<file path="src/rtl/sampling_rate_ctrl_if.sv">
// Button/hold controls and sample-strobe status of the sampling-rate controller.
// The master drives controls and the slave (the controller) drives status.
interface sampling_rate_ctrl_if #(
  parameter int unsigned NUM_MODES = 4
);
  localparam int unsigned MODE_W = $clog2(NUM_MODES);

  logic              iBtnUp;
  logic              iBtnDn;
  logic              iHold;
  logic              oSmpEn;
  logic              oReady;
  logic              oBusy;
  logic [MODE_W-1:0] oMode;
  logic              oModeChg;

  modport master (
    output iBtnUp, iBtnDn, iHold,
    input  oSmpEn, oReady, oBusy, oMode, oModeChg
  );

  modport slave (
    input  iBtnUp, iBtnDn, iHold,
    output oSmpEn, oReady, oBusy, oMode, oModeChg
  );
endinterface

</file>
<file path="src/rtl/sampling_rate_ctrl.sv">
// Sample-rate controller: power-up delay, per-mode clock divider strobe and
// debounced up/down mode selection applied on strobe boundaries.
module sampling_rate_ctrl #(
  parameter int unsigned NUM_MODES    = 4,
  parameter int unsigned CNT_W        = 16,
  parameter int unsigned DIV_BASE     = 1,
  parameter int unsigned DIV_MULT     = 10,
  parameter int unsigned DEBOUNCE_CYC = 5_000_000,
  parameter int unsigned READY_DLY    = 80,
  parameter bit          WRAP         = 1'b1
) (
  input logic                 Fg_CLK,
  input logic                 Fg_RESETn,
  sampling_rate_ctrl_if.slave bus
);

  localparam int unsigned MODE_W = $clog2(NUM_MODES);
  localparam int unsigned DEB_W  = $clog2(DEBOUNCE_CYC);
  localparam int unsigned DLY_W  = (READY_DLY > 1) ? $clog2(READY_DLY) : 1;

  localparam logic [DEB_W-1:0]  DebMax   = DEB_W'(DEBOUNCE_CYC - 1);
  localparam logic [DLY_W-1:0]  DlyLast  = DLY_W'(READY_DLY - 1);
  localparam logic [MODE_W-1:0] ModeLast = MODE_W'(NUM_MODES - 1);

  typedef logic [CNT_W-1:0] cnt_t;

  function automatic logic [NUM_MODES*CNT_W-1:0] build_divs();
    logic [NUM_MODES*CNT_W-1:0] tab;
    logic [63:0]                d;
    tab = '0;
    d   = 64'(DIV_BASE);
    for (int unsigned m = 0; m < NUM_MODES; m++) begin
      tab[m*CNT_W +: CNT_W] = CNT_W'(d);
      d = d * 64'(DIV_MULT);
    end
    return tab;
  endfunction

  localparam logic [NUM_MODES*CNT_W-1:0] DivTab = build_divs();

  typedef enum logic [0:0] {StInit, StRun} state_e;

  state_e            state_q, state_d;
  logic [DLY_W-1:0]  dly_q, dly_d;
  cnt_t              div_q, div_d, div_last;
  logic [DEB_W-1:0]  deb_q, deb_d;
  logic [MODE_W-1:0] mode_q, mode_d, tgt_q, tgt_d, tgt_new;
  logic              pend_q, pend_d;
  logic              up_prev_q, dn_prev_q;
  logic              smp_q, smp_d, rdy_q, chg_q, chg_d;
  logic              busy, run, enter_run;
  logic              edge_up, edge_dn, deb_sat, accept, div_wrap, apply;

  // State register
  always_ff @(posedge Fg_CLK) begin
    if (!Fg_RESETn) begin
      state_q <= StInit;
    end else begin
      state_q <= state_d;
    end
  end

  // Next-state logic
  always_comb begin
    state_d = state_q;
    unique case (state_q)
      StInit:  if (dly_q == DlyLast) state_d = StRun;
      StRun:   state_d = StRun;
      default: state_d = StInit;
    endcase
  end

  // FSM outputs
  always_comb begin
    busy      = (state_q == StInit);
    run       = (state_q == StRun);
    enter_run = busy && (dly_q == DlyLast);
  end

  always_comb begin
    edge_up  = bus.iBtnUp & ~up_prev_q;
    edge_dn  = bus.iBtnDn & ~dn_prev_q;
    deb_sat  = (deb_q == DebMax);
    // Simultaneous edges cancel and leave the debounce window untouched
    accept   = run & (edge_up ^ edge_dn) & deb_sat & ~pend_q;
    div_last = DivTab[32'(mode_q) * CNT_W +: CNT_W] - cnt_t'(1);
    div_wrap = (div_q == div_last);
    apply    = run & pend_q & (bus.iHold | div_wrap);

    tgt_new = mode_q;
    if (edge_up) begin
      if (mode_q == ModeLast) tgt_new = WRAP ? '0 : mode_q;
      else                    tgt_new = mode_q + MODE_W'(1);
    end else begin
      if (mode_q == '0) tgt_new = WRAP ? ModeLast : mode_q;
      else              tgt_new = mode_q - MODE_W'(1);
    end

    dly_d = (busy && !enter_run) ? dly_q + DLY_W'(1) : dly_q;
    deb_d = accept ? '0 : (deb_sat ? deb_q : deb_q + DEB_W'(1));

    if (!run || apply || (div_wrap && !bus.iHold)) begin
      div_d = '0;
    end else if (bus.iHold) begin
      div_d = div_q;
    end else begin
      div_d = div_q + cnt_t'(1);
    end

    smp_d  = run & ~bus.iHold & div_wrap;
    mode_d = apply ? tgt_q : mode_q;
    chg_d  = apply;

    pend_d = pend_q;
    tgt_d  = tgt_q;
    if (apply) begin
      pend_d = 1'b0;
    end else if (accept && (tgt_new != mode_q)) begin
      pend_d = 1'b1;
      tgt_d  = tgt_new;
    end
  end

  always_ff @(posedge Fg_CLK) begin
    if (!Fg_RESETn) begin
      dly_q     <= '0;
      div_q     <= '0;
      deb_q     <= '0;
      mode_q    <= '0;
      tgt_q     <= '0;
      pend_q    <= 1'b0;
      up_prev_q <= 1'b0;
      dn_prev_q <= 1'b0;
      smp_q     <= 1'b0;
      rdy_q     <= 1'b0;
      chg_q     <= 1'b0;
    end else begin
      dly_q     <= dly_d;
      div_q     <= div_d;
      deb_q     <= deb_d;
      mode_q    <= mode_d;
      tgt_q     <= tgt_d;
      pend_q    <= pend_d;
      up_prev_q <= bus.iBtnUp;
      dn_prev_q <= bus.iBtnDn;
      smp_q     <= smp_d;
      rdy_q     <= enter_run;
      chg_q     <= chg_d;
    end
  end

  assign bus.oSmpEn   = smp_q;
  assign bus.oReady   = rdy_q;
  assign bus.oBusy    = busy;
  assign bus.oMode    = mode_q;
  assign bus.oModeChg = chg_q;

endmodule

</file>
<file path="src/flat_wrapper.sv">
// flat-port wrapper written by rule: the top's interface ports become plain ports
module sampling_rate_ctrl_flat 
#(
  parameter int unsigned NUM_MODES    = 4,
  parameter int unsigned CNT_W        = 16,
  parameter int unsigned DIV_BASE     = 1,
  parameter int unsigned DIV_MULT     = 10,
  parameter int unsigned DEBOUNCE_CYC = 5_000_000,
  parameter int unsigned READY_DLY    = 80,
  parameter bit          WRAP         = 1'b1
)
  (Fg_CLK, Fg_RESETn, bus_iBtnUp, bus_iBtnDn, bus_iHold, bus_oSmpEn, bus_oReady, bus_oBusy, bus_oMode, bus_oModeChg);
  sampling_rate_ctrl_if #(.NUM_MODES(NUM_MODES)) bus_i ();
  input logic Fg_CLK;
  input logic Fg_RESETn;
  input wire logic [$bits(bus_i.iBtnUp)-1:0] bus_iBtnUp;
  input wire logic [$bits(bus_i.iBtnDn)-1:0] bus_iBtnDn;
  input wire logic [$bits(bus_i.iHold)-1:0] bus_iHold;
  output wire logic [$bits(bus_i.oSmpEn)-1:0] bus_oSmpEn;
  output wire logic [$bits(bus_i.oReady)-1:0] bus_oReady;
  output wire logic [$bits(bus_i.oBusy)-1:0] bus_oBusy;
  output wire logic [$bits(bus_i.oMode)-1:0] bus_oMode;
  output wire logic [$bits(bus_i.oModeChg)-1:0] bus_oModeChg;
  assign bus_i.iBtnUp = bus_iBtnUp;
  assign bus_i.iBtnDn = bus_iBtnDn;
  assign bus_i.iHold = bus_iHold;
  assign bus_oSmpEn = bus_i.oSmpEn;
  assign bus_oReady = bus_i.oReady;
  assign bus_oBusy = bus_i.oBusy;
  assign bus_oMode = bus_i.oMode;
  assign bus_oModeChg = bus_i.oModeChg;
  sampling_rate_ctrl #(.NUM_MODES(NUM_MODES), .CNT_W(CNT_W), .DIV_BASE(DIV_BASE), .DIV_MULT(DIV_MULT), .DEBOUNCE_CYC(DEBOUNCE_CYC), .READY_DLY(READY_DLY), .WRAP(WRAP)) u_core (.Fg_CLK(Fg_CLK), .Fg_RESETn(Fg_RESETn), .bus(bus_i));
endmodule
</file>
<file path="config.mk">
export PLATFORM = asap7
export DESIGN_NAME = sampling_rate_ctrl_flat
export DESIGN_NICKNAME = d
export VERILOG_FILES = /design/src/rtl/sampling_rate_ctrl_if.sv /design/src/rtl/sampling_rate_ctrl.sv /design/src/flat_wrapper.sv
export SDC_FILE = /design/constraint.sdc
export NUM_CORES = 1
export LEC_CHECK = 0
export ABC_AREA = 1
export BUFFER_PORTS_ARGS = -buffer_cell BUFx4_ASAP7_75t_R
export CAP_MARGIN = 0
export CORE_ASPECT_RATIO = 1.25
export CORE_UTILIZATION = 40
export CORNER = TC
export CTS_CLUSTER_SIZE = 30
export DETAILED_ROUTE_END_ITERATION = 6
export PLACE_DENSITY = 0.57
export SETUP_SLACK_MARGIN = 5.0
export SLEW_MARGIN = 20
export SYNTH_ARGS = -nofsm -noshare
export SYNTH_HDL_FRONTEND = slang
export SYNTH_SLANG_ARGS = --single-unit
</file>
<file path="constraint.sdc">
# times in ps, capacitances in fF
create_clock -name Fg_CLK -period 265 [get_ports Fg_CLK]
set_input_delay 53 -clock Fg_CLK [delete_from_list [all_inputs] [get_ports Fg_CLK]]
set_output_delay 53 -clock Fg_CLK [all_outputs]
set_load 0.5 [all_outputs]
</file>
After elaboration in Yosys (flattened, before gate mapping)
Index checks and enable logic that the tools add are counted.
{"block": "classes", "n_eq_ne": 5, "shift": 1, "n_mux": 5, "n_addsub": 6, "n_bitwise": 18, "reduce_logical": 14}
{"operator": "64-bit by 7-bit variable part select with 16-bit output, first input constant", "count": 1}
{"operator": "23-bit by 1-bit adder with 23-bit output, second input constant", "count": 1}
{"operator": "23-bit == test, second input constant", "count": 1}
{"operator": "16-bit by 1-bit adder with 16-bit output, second input constant", "count": 1}
{"operator": "16-bit == test", "count": 1}
{"operator": "16-bit by 1-bit subtractor with 16-bit output, second input constant", "count": 1}
{"operator": "1-bit bitwise AND", "count": 9}
{"operator": "7-bit by 1-bit adder with 7-bit output, second input constant", "count": 1}
{"operator": "7-bit == test, second input constant", "count": 1}
{"operator": "1-bit inverter", "count": 7}
{"operator": "2-bit 2-to-1 mux", "count": 3}
{"operator": "2-bit OR reduction", "count": 3}
{"operator": "1-bit logical AND", "count": 4}
{"operator": "1-bit zero test", "count": 3}
{"operator": "2-bit by 1-bit adder with 2-bit output, second input constant", "count": 1}
{"operator": "2-bit == test, second input constant", "count": 1}
{"operator": "2-bit zero test", "count": 1}
{"operator": "1-bit logical OR", "count": 2}
{"operator": "2-bit inequality test", "count": 1}
{"operator": "1-bit case mux with 2 select lines", "count": 1}
{"operator": "2-bit AND reduction", "count": 1}
{"operator": "2-bit by 1-bit subtractor with 2-bit output, second input constant", "count": 1}
{"operator": "1-bit 2-to-1 mux", "count": 1}
{"operator": "1-bit OR", "count": 1}
{"operator": "1-bit XOR", "count": 1}
{"block": "totals", "output_inout_bits": 6, "register_bits": 57, "word_cells": 61}

Depth between registers and ports, before layout
Gate-level depths: netlist of run 1.
{"block": "depth", "ltp_word": 8, "depth_mapped": 10}

Worst setup path after synthesis of run 1
Ideal clock, no wire load.
{"block": "synth_path", "path_type": "register to register", "from": "register u_core.div_q[0]", "to": "register u_core.div_q[14]", "period_less_slack_ps": 304.3, "setup_slack_ps": -39.3, "required_time_ps": 244.3, "t_arrival_ps": 283.5, "path_stages_with_launch": 9, "path_buffers": 0, "setup_ps": 20.7, "cell_sequence": "DFFHQNx1 -> NOR2x1 -> NAND3x1 -> NOR2x2 -> NAND3x1 -> NOR2x1 -> NAND2x1 -> XNOR2x2 -> NOR2x1"}
{"block": "synth_via", "elab_chain_len": 6, "elab_cells_between_ends": 8, "classes_between": "add/sub: 1; eq/ne: 1; bitwise: 2; reduce/logical: 4"}
{"element": "start, declared", "line_no": "sampling_rate_ctrl.sv:45", "source": "cnt_t div_q, div_d, div_last;"}
{"element": "start signal, assigned", "line_no": "sampling_rate_ctrl.sv:139", "source": "div_q <= div_d;"}
{"element": "16-bit == test", "line_no": "sampling_rate_ctrl.sv:87", "source": "div_wrap = (div_q == div_last);"}
{"element": "1-bit OR", "line_no": "sampling_rate_ctrl.sv:88", "source": "apply = run & pend_q & (bus.iHold | div_wrap);"}
{"element": "1-bit bitwise AND", "line_no": "sampling_rate_ctrl.sv:88"}
{"element": "1-bit logical OR (2 in series)", "line_no": "sampling_rate_ctrl.sv:102", "source": "if (!run || apply || (div_wrap && !bus.iHold)) begin"}
{"element": "2-bit OR reduction (no source line)"}
Several ways; a longest one is shown, not always the timed one.
A chain may end at the register's enable or synchronous reset.

Worst setup path in the final report of run 1
{"block": "layout_path", "from": "register u_core.mode_q[1], in the netlist u_core.bus.oMode[1]", "to": "register u_core.div_q[8]"}
{"block": "layout_via", "elab_chain_len": 8, "elab_cells_between_ends": 9, "classes_between": "add/sub: 1; eq/ne: 1; shift: 1; bitwise: 2; reduce/logical: 4"}
{"element": "start, declared", "line_no": "sampling_rate_ctrl.sv:47", "source": "logic [MODE_W-1:0] mode_q, mode_d, tgt_q, tgt_d, tgt_new;"}
{"element": "start signal, assigned", "line_no": "sampling_rate_ctrl.sv:141", "source": "mode_q <= mode_d;"}
{"element": "64-bit by 7-bit variable part select with 16-bit output *", "line_no": "sampling_rate_ctrl.sv:86", "source": "div_last = DivTab[32'(mode_q) * CNT_W +: CNT_W] - cnt_t'(1);"}
{"element": "16-bit by 1-bit subtractor with 16-bit output *", "line_no": "sampling_rate_ctrl.sv:86"}
{"element": "16-bit == test *", "line_no": "sampling_rate_ctrl.sv:87"}
{"element": "1-bit OR", "line_no": "sampling_rate_ctrl.sv:88"}
{"element": "1-bit bitwise AND", "line_no": "sampling_rate_ctrl.sv:88"}
{"element": "1-bit logical OR", "line_no": "sampling_rate_ctrl.sv:102"}
{"element": "1-bit logical OR *", "line_no": "sampling_rate_ctrl.sv:102"}
{"element": "2-bit OR reduction (no source line) *"}
Every way passes the cells marked *; elsewhere a longest branch is shown, timed or not.

==> qor.tcl, run 1 <==
set qor(status) {finished, violations left}
set qor(violations) {negative setup slack}
set qor(maximum_clock_insertion_buffer_count) 2
set qor(power.density_nw_per_um2) 8770
set qor(filler_cell_count) 613
set qor(num_vias) 2896
set qor(num_rows) 43
set qor(post-synth-top-area-cell) {DFFHQNx1}
set qor(synthDistinctLibCells) 29
set qor(nNetsFinal) 444
set qor(synth_top_cells_by_count) {DFFHQNx1, NOR2x1, INVx1}
set qor(routed_wirelength_microns) 716
set qor(synth.ff_latch_count) 57
set qor(cts.hold.buffers_added) 0
set qor(number_of_cts_inserted_buffers) 9
set qor(drc_errors) 0
set qor(number_of_cells_on_the_worst_reg_to_reg_path) 10
set qor(first_iter_violations) 28
set qor(worst_r2r_endpoint) {u_core.div_q[8]}
set qor(antenna-diode-count) 0
set qor(timing.max_slew.rel_slack_pct) 81.92
set qor(io_buffers) 10
set qor(crit_path_slowest_cell) {DFFHQNx1}
set qor(gpl.final_weighted_congestion) 0.5343
set qor(crit_path_kind) {reg2reg}
set qor(m4WireLength_microns) 23
set qor(clkSinkCount) 57
set qor(cts.root.buffer_cell) {BUFx4}
set qor(synthCells) 351
set qor(rsz0062_at_grt) {true}
set qor(timing.clock.skew_ps) 3.659
set qor(holdPathStages) 2
set qor(slowest_delay_ps) 56
set qor(synth_largest_type_area_fraction_pct) 36.98
set qor(die_h_microns) 13.85
set qor(regToRegSetupSlack_ps) -12
set qor(wl_m3_microns) 406
set qor(routedWlPerCell_microns) 1.351
set qor(clock.fmax_mhz) 3604
set qor(first_pass_iters) 3
set qor(predominant_post_synthesis_flop_cell) {DFFHQNx1}
set qor(place_hpwl_microns) 584.3
set qor(cts_max_level) 3
set qor(whs_ps) 19.89
set qor(track_usage_pct) 6.065
set qor(route.layer.m2.wl_microns) 269
set qor(largest_cells_by_area_after_synthesis) {DFFHQNx1, NOR2x1, NAND2x1}
set qor(layout_worst_path_cycle_share_pct) 104.7
set qor(design.core.area_sq_um) 109.7
set qor(yosys_warnings) 1
set qor(max_cap_viol_count) 0
set qor(worst_hold_end) {u_core.up_prev_q}
set qor(layout_setup_ws_ps) -12.45
set qor(num_io_pins) 11
set qor(path_clk_slew_ps) 20
set qor(worst_hold_startpoint) {bus_iBtnUp}
set qor(postLayoutCoreUtil_pct) 52.05
set qor(post-layout-total-power_uw) 500.9
set qor(dieArea_sq_um) 159.0
set qor(maxSlewViolCount) 0
set qor(critPathArrivalTime_ps) 325
set qor(peakVddDrop_v) 0.003191
set qor(post_route_cells_drive_above_1_share_pct) 36.71
set qor(syn_area_per_cell_sq_um) 0.1281
set qor(crit_path_start_kind) {flip-flop}
set qor(finalWorstPathRequiredPeriod_ps) 277.5
set qor(highest-signal-layer) {M5}
set qor(timing.critical_path.to_type) {flip-flop}
set qor(syn_area_sq_um) 44.95
set qor(total_gr_overflow) 0
set qor(horizontal_die_dimension_microns) 11.48
set qor(hold_path_class) {in2reg}
set qor(timing_worst_slew_pin_value_ps) 57.85
set qor(drtAntennaViolNets) 0
set qor(seq_area_frac_synth_pct) 36.98
set qor(detail_route.vias_per_cell) 5.464
set qor(crit_required_ps) 312
set qor(final_hold_viols) 0
set qor(multi_input_comb_area_sq_um) 26.17
set qor(crit_chain) {BUFx3 > XOR2x2 > INVx2 > NAND2x1 > NOR2x1 > NAND2x1 > NOR2x1 > AOI21x1 > BUFx6f > AND4x2}
set qor(grt_max_degree) 17
set qor(regToRegStartpoint) {u_core.bus.oMode[1]}
set qor(floorplan.initialDensity_pct) 40.97
set qor(area.growth.synth_to_final_pct) 27.05
set qor(ys_async_sr_fraction_pct) 0
set qor(syn-num-nets) 356
set qor(grt_pass1_wl_microns) 1257
set qor(setup.worst_path.start) {u_core.bus.oMode[1]}
set qor(worstPathMaxFanout) 6
set qor(first_global_vias) 2962
set qor(tritoncts_clock_tree) {done}
set qor(worstSkewPairLatency_ps) 60
set qor(yosysMostFrequentCell) {DFFHQNx1}
set qor(finalSetupViolCount) 20
set qor(area.sequential_sq_um) 16.65
set qor(leakagePower_uw) 0.05981
==> metrics by stage <==
step	cell area (sq um)	TNS, ps	cells	setup slack, ps
5_1_grt	57.11	-420.2	530	-24.14
2_1_floorplan	45.45	-368.8	351	-23.64
6_report	57.11	-174.7	530	-12.45
3_3_place_gp	53.81	-396.8	502	-28.05
3_5_place_dp	53.81	-461.1	502	-32.22
4_1_cts	56.41	-198.3	523	-13.10
==> cells in the final DEF (no fill, tap or decap), types with 3 or more instances in the layout <==
cell type | netlist | routed
XNOR2x2 | 8 | 8
AND4x2 | 4 | 4
BUFx10 | 0 | 3
AO21x1 | 13 | 13
BUFx4 | 0 | 19
OA21x2 | 3 | 3
NOR2x1 | 56 | 54
INVx1 | 48 | 47
AND3x1 | 15 | 15
NAND2x1 | 38 | 35
AND4x1 | 10 | 10
NOR3x1 | 5 | 5
AOI21x1 | 22 | 22
NOR2x2 | 4 | 6
NAND2x2 | 3 | 7
INVx2 | 3 | 4
BUFx6f | 1 | 6
OR2x2 | 3 | 3
XOR2x2 | 13 | 13
AND2x2 | 13 | 11
DFFHQNx1 | 57 | 55
OR3x1 | 3 | 3
NAND3x1 | 10 | 9
OAI21x1 | 10 | 10
BUFx3 | 0 | 65
==> flip-flops by register name, summed over array words and instances, names as in the netlist <==
signal and flops:
u_core.bus.oSmpEn 1, u_core.bus.oReady 1, u_core.pend_q 1, u_core.div_q 16
u_core.tgt_q 2, u_core.bus.oModeChg 1, u_core.deb_q 23, u_core.bus.oMode 2
u_core.run 1, u_core.up_prev_q 1, u_core.dn_prev_q 1, u_core.dly_q 7
==> power breakdown <==
| part | internal [uW] | switching (uW) |
|---|---|---|
| Combinational | 12.3 | 11.1 |
| Sequential | 257 | 1.81 |
| Clock | 129 | 90.2 |
==> routing by layer <==
metal  vias to the layer above  track usage (%)
M1                        1292                -
M2                        1532            11.44
M3                          54            13.97
M4                          18            1.908
M5                           0            1.855
M6                           0                0
M7                           -                0
==> cells by family (layout without fill, tap and decap cells) <==
group / Yosys count / count (layout) / synth area share (%)
AOI/OAI and AO/OA: 50 / 50 / 12.10
xor gates and xnor gates: 21 / 21 / 7.493
buffers and inverters: 56 / 148 / 6.455
DFF: 57 / 57 / 36.98
and+or+nand+nor: 167 / 168 / 36.98
==> how the worst max path moves through the flow <==
stage	endpoint	slack [ps]	cells after the start
2_1_floorplan	u_core.div_q[14]	-24	8
6_report	u_core.div_q[8]	-12	10
5_1_grt	u_core.div_q[7]	-24	11
3_3_place_gp	u_core.div_q[7]	-28	10
4_1_cts	u_core.div_q[7]	-13	10
3_5_place_dp	u_core.div_q[7]	-32	10
==> worst max-delay path: cells and delay by family, from the launching register on <==
family	cells	cell delay (ps)
simple gates	5	97
buf+inv	3	57
flops	1	56
xor+xnor	1	36
compound gates	1	17
==> area by class of cell <==
cell class / instances / area share, %
clock buffers: 16 / 3.344
repair buffers: 81 / 13.28
well taps: 86 / 4.391
inverters: 51 / 4.008
flip-flops and latches: 57 / 29.16
multi-input cells: 239 / 45.83
==> repair_timing <==
action,4_1_cts,5_1_grt
setup buffers,4,7
cloned,1,0
endpoints found under the hold margin,0,0
gates resized for setup,4,4
endpoints found under the setup margin,21,34
pin swaps,11,16
Power figures use the tool's default switching activity.
==> run 2: changes to the inputs <==
- PLACE_DENSITY: 0.57 -> 0.55
- clock period: 265 -> 290 ps (I/O delays scaled with it)
==> run 2 against run 1 <==
  * Sequential share of layout area rose by 1.9 points
  * First-iteration DRC count fell by 3.6%
  * Global-route usage fell by 0.40 points
  * Largest cell class unchanged
  * Critical path type unchanged
  * The run now ends clean
  * Via count fell by 4.8%
  * Register-to-register slack improved by 14 ps
  * Critical path depth did not move
==> qor.tcl, run 2 (synthesis results as in run 1) <==
set qor(crit_required_ps) 339
set qor(clkSinkCount) 57
set qor(final_common_cell) {DFFHQNx1}
set qor(route.layer.m2.wl_microns) 277
set qor(worstPathMaxFanout) 7
set qor(detail_route.vias_per_cell) 5.604
set qor(cts.root.buffer_cell) {BUFx4}
set qor(first_global_vias) 2682
set qor(grt_pass1_wl_microns) 1145
set qor(place_hpwl_microns) 536.8
set qor(highest-signal-layer) {M5}
set qor(post-route-cell-area_sq_um) 53.46
set qor(max_cap_viol_count) 0
set qor(crit_path_kind) {reg2reg}
set qor(track_usage_pct) 5.664
set qor(largest-register) {u_core.deb_q}
set qor(worst_hold_startpoint) {bus_iBtnUp}
set qor(number_of_cts_inserted_buffers) 9
set qor(number_of_cells_on_the_worst_reg_to_reg_path) 10
set qor(post_route_cells_drive_above_1_share_pct) 30.05
set qor(worstSetupEndpoint) {u_core.div_q[9]}
set qor(total_gr_overflow) 0
set qor(cts.hold.buffers_added) 0
set qor(maximum_clock_insertion_buffer_count) 2
set qor(hold_path_class) {in2reg}
set qor(placed_area_sq_um) 50.78
set qor(gpl.final_weighted_congestion) 0.5282
set qor(routed_wirelength_microns) 688
set qor(dieArea_sq_um) 159.0
set qor(largest_register_ffs) 23
set qor(cts_max_level) 3
set qor(timing.critical_path.to_type) {flip-flop}
set qor(routedWlPerCell_microns) 1.398
set qor(drtAntennaViolNets) 0
set qor(floorplan.initialDensity_pct) 40.97
set qor(m4WireLength_microns) 24
set qor(power.density_nw_per_um2) 8681
set qor(filler_cell_count) 632
set qor(wl_m3_microns) 368
set qor(path_clk_slew_ps) 21
set qor(timing.clock.skew_ps) 3.830
set qor(setup.worst_path.start) {u_core.bus.oMode[1]}
set qor(finalWorstPathRequiredPeriod_ps) 288.1
set qor(timing.max_slew.rel_slack_pct) 79.09
set qor(regToRegSetupSlack_ps) 2
set qor(die_h_microns) 13.85
set qor(nNetsFinal) 406
set qor(num_vias) 2757
set qor(layout_common_cells) {DFFHQNx1, NOR2x1, INVx1}
set qor(maxSlewViolCount) 0
set qor(critPathArrivalTime_ps) 337
set qor(layout_setup_ws_ps) 1.891
set qor(finalSetupViolCount) 0
set qor(crit_path_start_kind) {flip-flop}
set qor(io_buffers) 10
set qor(leakagePower_uw) 0.05177
set qor(grt_max_degree) 20
set qor(num_rows) 43
set qor(antenna-diode-count) 0
set qor(timing_worst_slew_pin_value_ps) 66.92
set qor(post-layout-total-power_uw) 464.1
set qor(design.core.area_sq_um) 109.7
set qor(layout_worst_path_cycle_share_pct) 99.35
set qor(area.growth.synth_to_final_pct) 18.94
set qor(reg_top3) {u_core.deb_q x23, u_core.div_q x16, u_core.dly_q x7}
set qor(drc_errors) 0
set qor(peakVddDrop_v) 0.003058
set qor(rsz0062_at_grt) {true}
set qor(status) {completed}
set qor(first_pass_iters) 3
set qor(num_io_pins) 11
set qor(first_iter_violations) 27
set qor(regToRegStartpoint) {u_core.bus.oMode[1]}
set qor(horizontal_die_dimension_microns) 11.48
set qor(dp_worst_setup_slack_ps) 1.049
set qor(tritoncts_clock_tree) {done}
set qor(clock.fmax_mhz) 3471
set qor(worstSkewPairLatency_ps) 62
set qor(final_hold_viols) 0
set qor(worst_r2r_endpoint) {u_core.div_q[9]}
==> run 2: cell count changes in the layout (fill, tap and decap cells not counted), moves of 2 or more <==
| cell | delta |
|---|---|
| BUFx3 | -36 |
| INVx3 | +3 |
| AND2x2 | +2 |
| AND2x4 | -2 |
| BUFx10 | -2 |
| BUFx6f | -2 |
| DFFHQNx1 | +2 |
| DFFHQNx2 | -2 |
==> run 2: through the flow <==
| stage | hold WS, ps | setup TNS (ps) | std cells | utilization (%) |
|---|---|---|---|---|
| final | 23.48 | 0 | 492 | 48.73 |
| after global routing | 18.59 | -129.7 | 492 | 48.73 |
| after CTS | 21.24 | 0 | 486 | 48.08 |
| after detailed placement | 62.79 | 0 | 470 | 46.29 |
| after global placement | 62.54 | 0 | 470 | 46.29 |
| after floorplan | 60.53 | 0 | 351 | - |
==> run 2: layout make-up <==
type | instances | area [sq um] | area share, %
inverter | 51 | 2.289 | 4.281
tap | 86 | 2.508 | 4.690
timing repair buffer | 43 | 4.141 | 7.745
clock inverter | 3 | 0.2187 | 0.4091
multi-input combinational | 239 | 25.94 | 48.51
clock buffer | 13 | 1.750 | 3.272
sequential | 57 | 16.62 | 31.09
==> run 2: repair_timing <==
| item | 4_1_cts | 5_1_grt |
|---|---|---|
| endpoints found under the setup margin | 10 | 29 |
| gates cloned | 0 | 1 |
| pin swaps | 0 | 5 |
| resized for setup | 0 | 3 |
| setup buffers | 0 | 5 |
| endpoints found under the hold margin | 0 | 0 |
==> run 2: metal layers <==
| layer | vias up | global-route usage, % |
|---|---|---|
| M1 | 1216 | - |
| M2 | 1477 | 11.10 |
| M3 | 40 | 12.24 |
| M4 | 24 | 1.982 |
| M5 | 0 | 2.164 |
| M6 | 0 | 0 |
| M7 | - | 0 |
==> run 2: how the worst min path moves through the flow <==
stage	end	slack, ps	cells past startpoint
finish	u_core.up_prev_q	23	2
CTS	u_core.up_prev_q	21	2
global route	u_core.up_prev_q	19	2
global placement	u_core.dly_q[6]	63	2
detailed placement	u_core.dly_q[6]	63	2
floorplan	u_core.dly_q[6]	61	2
==> run 2: report_power, final <==
group          switching (uW)  internal [uW]
combinational            9.50           9.34
clock                    91.7            118
sequential               1.63            234
total                     103            361
==> run 2: critical path, cell delays in order, from the launching register on <==
cell and delay (ps):
DFFHQNx1 54, BUFx6f 25, XOR2x2 38, INVx2 8, NAND2x1 11, NOR2x1 13, NAND2x1 20, NOR2x1 20
AOI21x1 38, NAND2x2 28, NOR2x1 16
==> run 3: changes to the inputs <==
- PLACE_DENSITY: 0.55 -> not set
==> run 3 against run 2 <==
  * Maximum frequency is 2.1% higher
  * Largest cell class unchanged
  * Non-clock buffer count rose by 7
  * Clock-buffer cell count grew 2
  * Clock skew shrank 0.43 ps
  * Setup slack better by 6.0 ps
  * Global-route usage rose by 0.10 points
  * Largest power group unchanged
  * Critical endpoint is now u_core.div_q[5]
  * Cell count increased by 1.2%
==> qor.tcl, run 3 (synthesis results as in run 1) <==
set qor(critPathArrivalTime_ps) 329
set qor(maxSlewViolCount) 0
set qor(layout_setup_ws_ps) 7.905
set qor(power.internal_uw) 322.3
set qor(layout_worst_path_cycle_share_pct) 97.27
set qor(p_seq_share_pct) 57.4
set qor(clock.fmax_mhz) 3545
set qor(switching_share_pct) 21.74
set qor(worst_r2r_endpoint) {u_core.div_q[5]}
set qor(holdPathStages) 2
set qor(track_usage_pct) 5.765
set qor(rsz0062_at_grt) {true}
set qor(timing.clock.skew_ps) 3.404
set qor(timing.critical_path.to_type) {flip-flop}
set qor(power.share.clock_pct) 38.1
set qor(multi_input_comb_area_sq_um) 25.88
set qor(filler_cell_count) 586
set qor(num_vias) 2803
set qor(area.growth.synth_to_final_pct) 18.65
set qor(power.combinational.fraction_pct) 4.5
set qor(crit_required_ps) 337
set qor(path_clk_slew_ps) 19
set qor(first_global_vias) 2713
set qor(setup.worst_path.start) {u_core.bus.oMode[1]}
set qor(number_of_cells_on_the_worst_reg_to_reg_path) 9
set qor(crit_path_kind) {reg2reg}
set qor(status) {completed}
set qor(gpl.final_weighted_congestion) 0.5542
set qor(crit_path_slowest_cell) {DFFHQNx2}
set qor(finalWorstPathRequiredPeriod_ps) 282.1
set qor(number_of_cts_inserted_buffers) 9
set qor(drtAntennaViolNets) 0
set qor(max_cap_viol_count) 0
set qor(first_pass_iters) 3
set qor(slowest_delay_ps) 74
set qor(nNetsFinal) 413
set qor(place_hpwl_microns) 546.7
set qor(cts_max_level) 3
set qor(regToRegSetupSlack_ps) 8
set qor(io_buffers) 10
set qor(post-layout-total-power_uw) 411.9
set qor(worst_hold_startpoint) {bus_iBtnDn}
set qor(floorplan.initialDensity_pct) 40.97
set qor(tritoncts_clock_tree) {done}
set qor(grt_max_degree) 20
set qor(first_iter_violations) 23
set qor(net-switching-power_uw) 89.53
set qor(hold_path_class) {in2reg}
set qor(design.core.area_sq_um) 109.7
set qor(dieArea_sq_um) 159.0
set qor(dp_worst_setup_slack_ps) -1.625
set qor(timing_worst_slew_pin_value_ps) 60.91
set qor(total_gr_overflow) 0
set qor(layout_common_cells) {DFFHQNx1, NOR2x1, INVx1}
set qor(cts.root.buffer_cell) {BUFx4}
set qor(finalSetupViolCount) 0
set qor(clkSinkCount) 57
set qor(final_common_cell) {DFFHQNx1}
set qor(worstPathMaxFanout) 6
set qor(routedWlPerCell_microns) 1.402
set qor(routed_wirelength_microns) 698
set qor(grt_pass1_wl_microns) 1169
set qor(num_io_pins) 11
set qor(detail_route.vias_per_cell) 5.629
set qor(die_h_microns) 13.85
set qor(antenna-diode-count) 0
set qor(area.sequential_sq_um) 16.64
set qor(timing.max_slew.rel_slack_pct) 80.96
set qor(num_rows) 43
set qor(largest-register) {u_core.deb_q}
set qor(worstSkewPairLatency_ps) 60
set qor(power.density_nw_per_um2) 7723
set qor(crit_path_start_kind) {flip-flop}
set qor(horizontal_die_dimension_microns) 11.48
set qor(leakagePower_uw) 0.05183
set qor(post_route_cells_drive_above_1_share_pct) 30.83
set qor(final_hold_viols) 0
set qor(largest_register_ffs) 23
set qor(reg_top3) {u_core.deb_q x23, u_core.div_q x16, u_core.dly_q x7}
set qor(worst_hold_end) {u_core.dn_prev_q}
set qor(crit_chain) {BUFx3 > INVx2 > NOR2x1 > AOI21x1 > INVx1 > NAND2x1 > OAI21x1 > NAND2x2 > AND4x2}
set qor(regToRegStartpoint) {u_core.bus.oMode[1]}
set qor(peakVddDrop_v) 0.003177
set qor(drc_errors) 0
set qor(whs_ps) 25.29
set qor(maximum_clock_insertion_buffer_count) 2
## run 3: cell types whose count changed in the layout (fill, tap and decap cells not counted)
cell	previous run	this run
BUFx24	1	0
BUFx6f	4	2
DFFHQNx2	0	1
NOR2x1	54	55
BUFx2	1	5
BUFx3	29	38
INVx2	4	3
DFFHQNx1	57	56
NOR2x2	6	5
INVx3	3	0
INVx1	47	48
BUFx10	1	0
## run 3: critical path, delay by kind of cell (launching register included)
kind | cells | cell delay [ps]
compound gates | 2 | 40
flops | 1 | 74
buf+inv | 3 | 52
simple gates | 4 | 102
## run 3: power groups by stage
stage | Clock (uW) | Sequential, uW | Combinational (uW)
after global routing | 167 | 236 | 19.4
after floorplan | 0 | 245 | 14.4
after CTS | 159 | 237 | 17.5
after global placement | 0 | 245 | 17.4
final | 157 | 236 | 18.5
after detailed placement | 0 | 245 | 17.4
## run 3: metrics by stage
stage	cells	TNS (ps)	util [%]	cell area, sq um
4_1_cts	494	0	48.23	52.91
5_1_grt	498	-24.47	48.61	53.33
3_5_place_dp	477	-5.331	46.68	51.22
3_3_place_gp	477	0	46.68	51.22
6_report	498	0	48.61	53.33
2_1_floorplan	351	0	-	45.26
## run 3: how the worst max path moves through the flow
stage	endpoint	slack (ps)
2_1_floorplan	u_core.div_q[14]	1
3_3_place_gp	u_core.div_q[14]	4
3_5_place_dp	u_core.div_q[9]	-2
4_1_cts	u_core.div_q[5]	6
5_1_grt	u_core.div_q[11]	-3
6_report	u_core.div_q[5]	8
## run 3: final cells by class
cell class / count / share of cell area (%)
flip-flops and latches: 57 / 31.19
inverters: 51 / 4.265
clock buffers: 15 / 2.624
repair buffers: 50 / 8.693
multi-input cells: 239 / 48.52
well taps: 86 / 4.702
## run 3: routing by layer
metal	global-route usage [%]	wire [microns]	vias up
M7	0	0	-
M6	0	0	0
M5	2.524	20	0
M4	1.487	24	21
M3	12.33	369	54
M2	11.64	284	1499
M1	-	-	1229
## run 3: timing repair
action / 4_1_cts / 5_1_grt
cloned: 1 / 0
pin swaps: 3 / 5
endpoints found under the setup margin: 10 / 20
hold buffers: 0 / 0
setup buffers: 1 / 4
gates resized for setup: 1 / 1
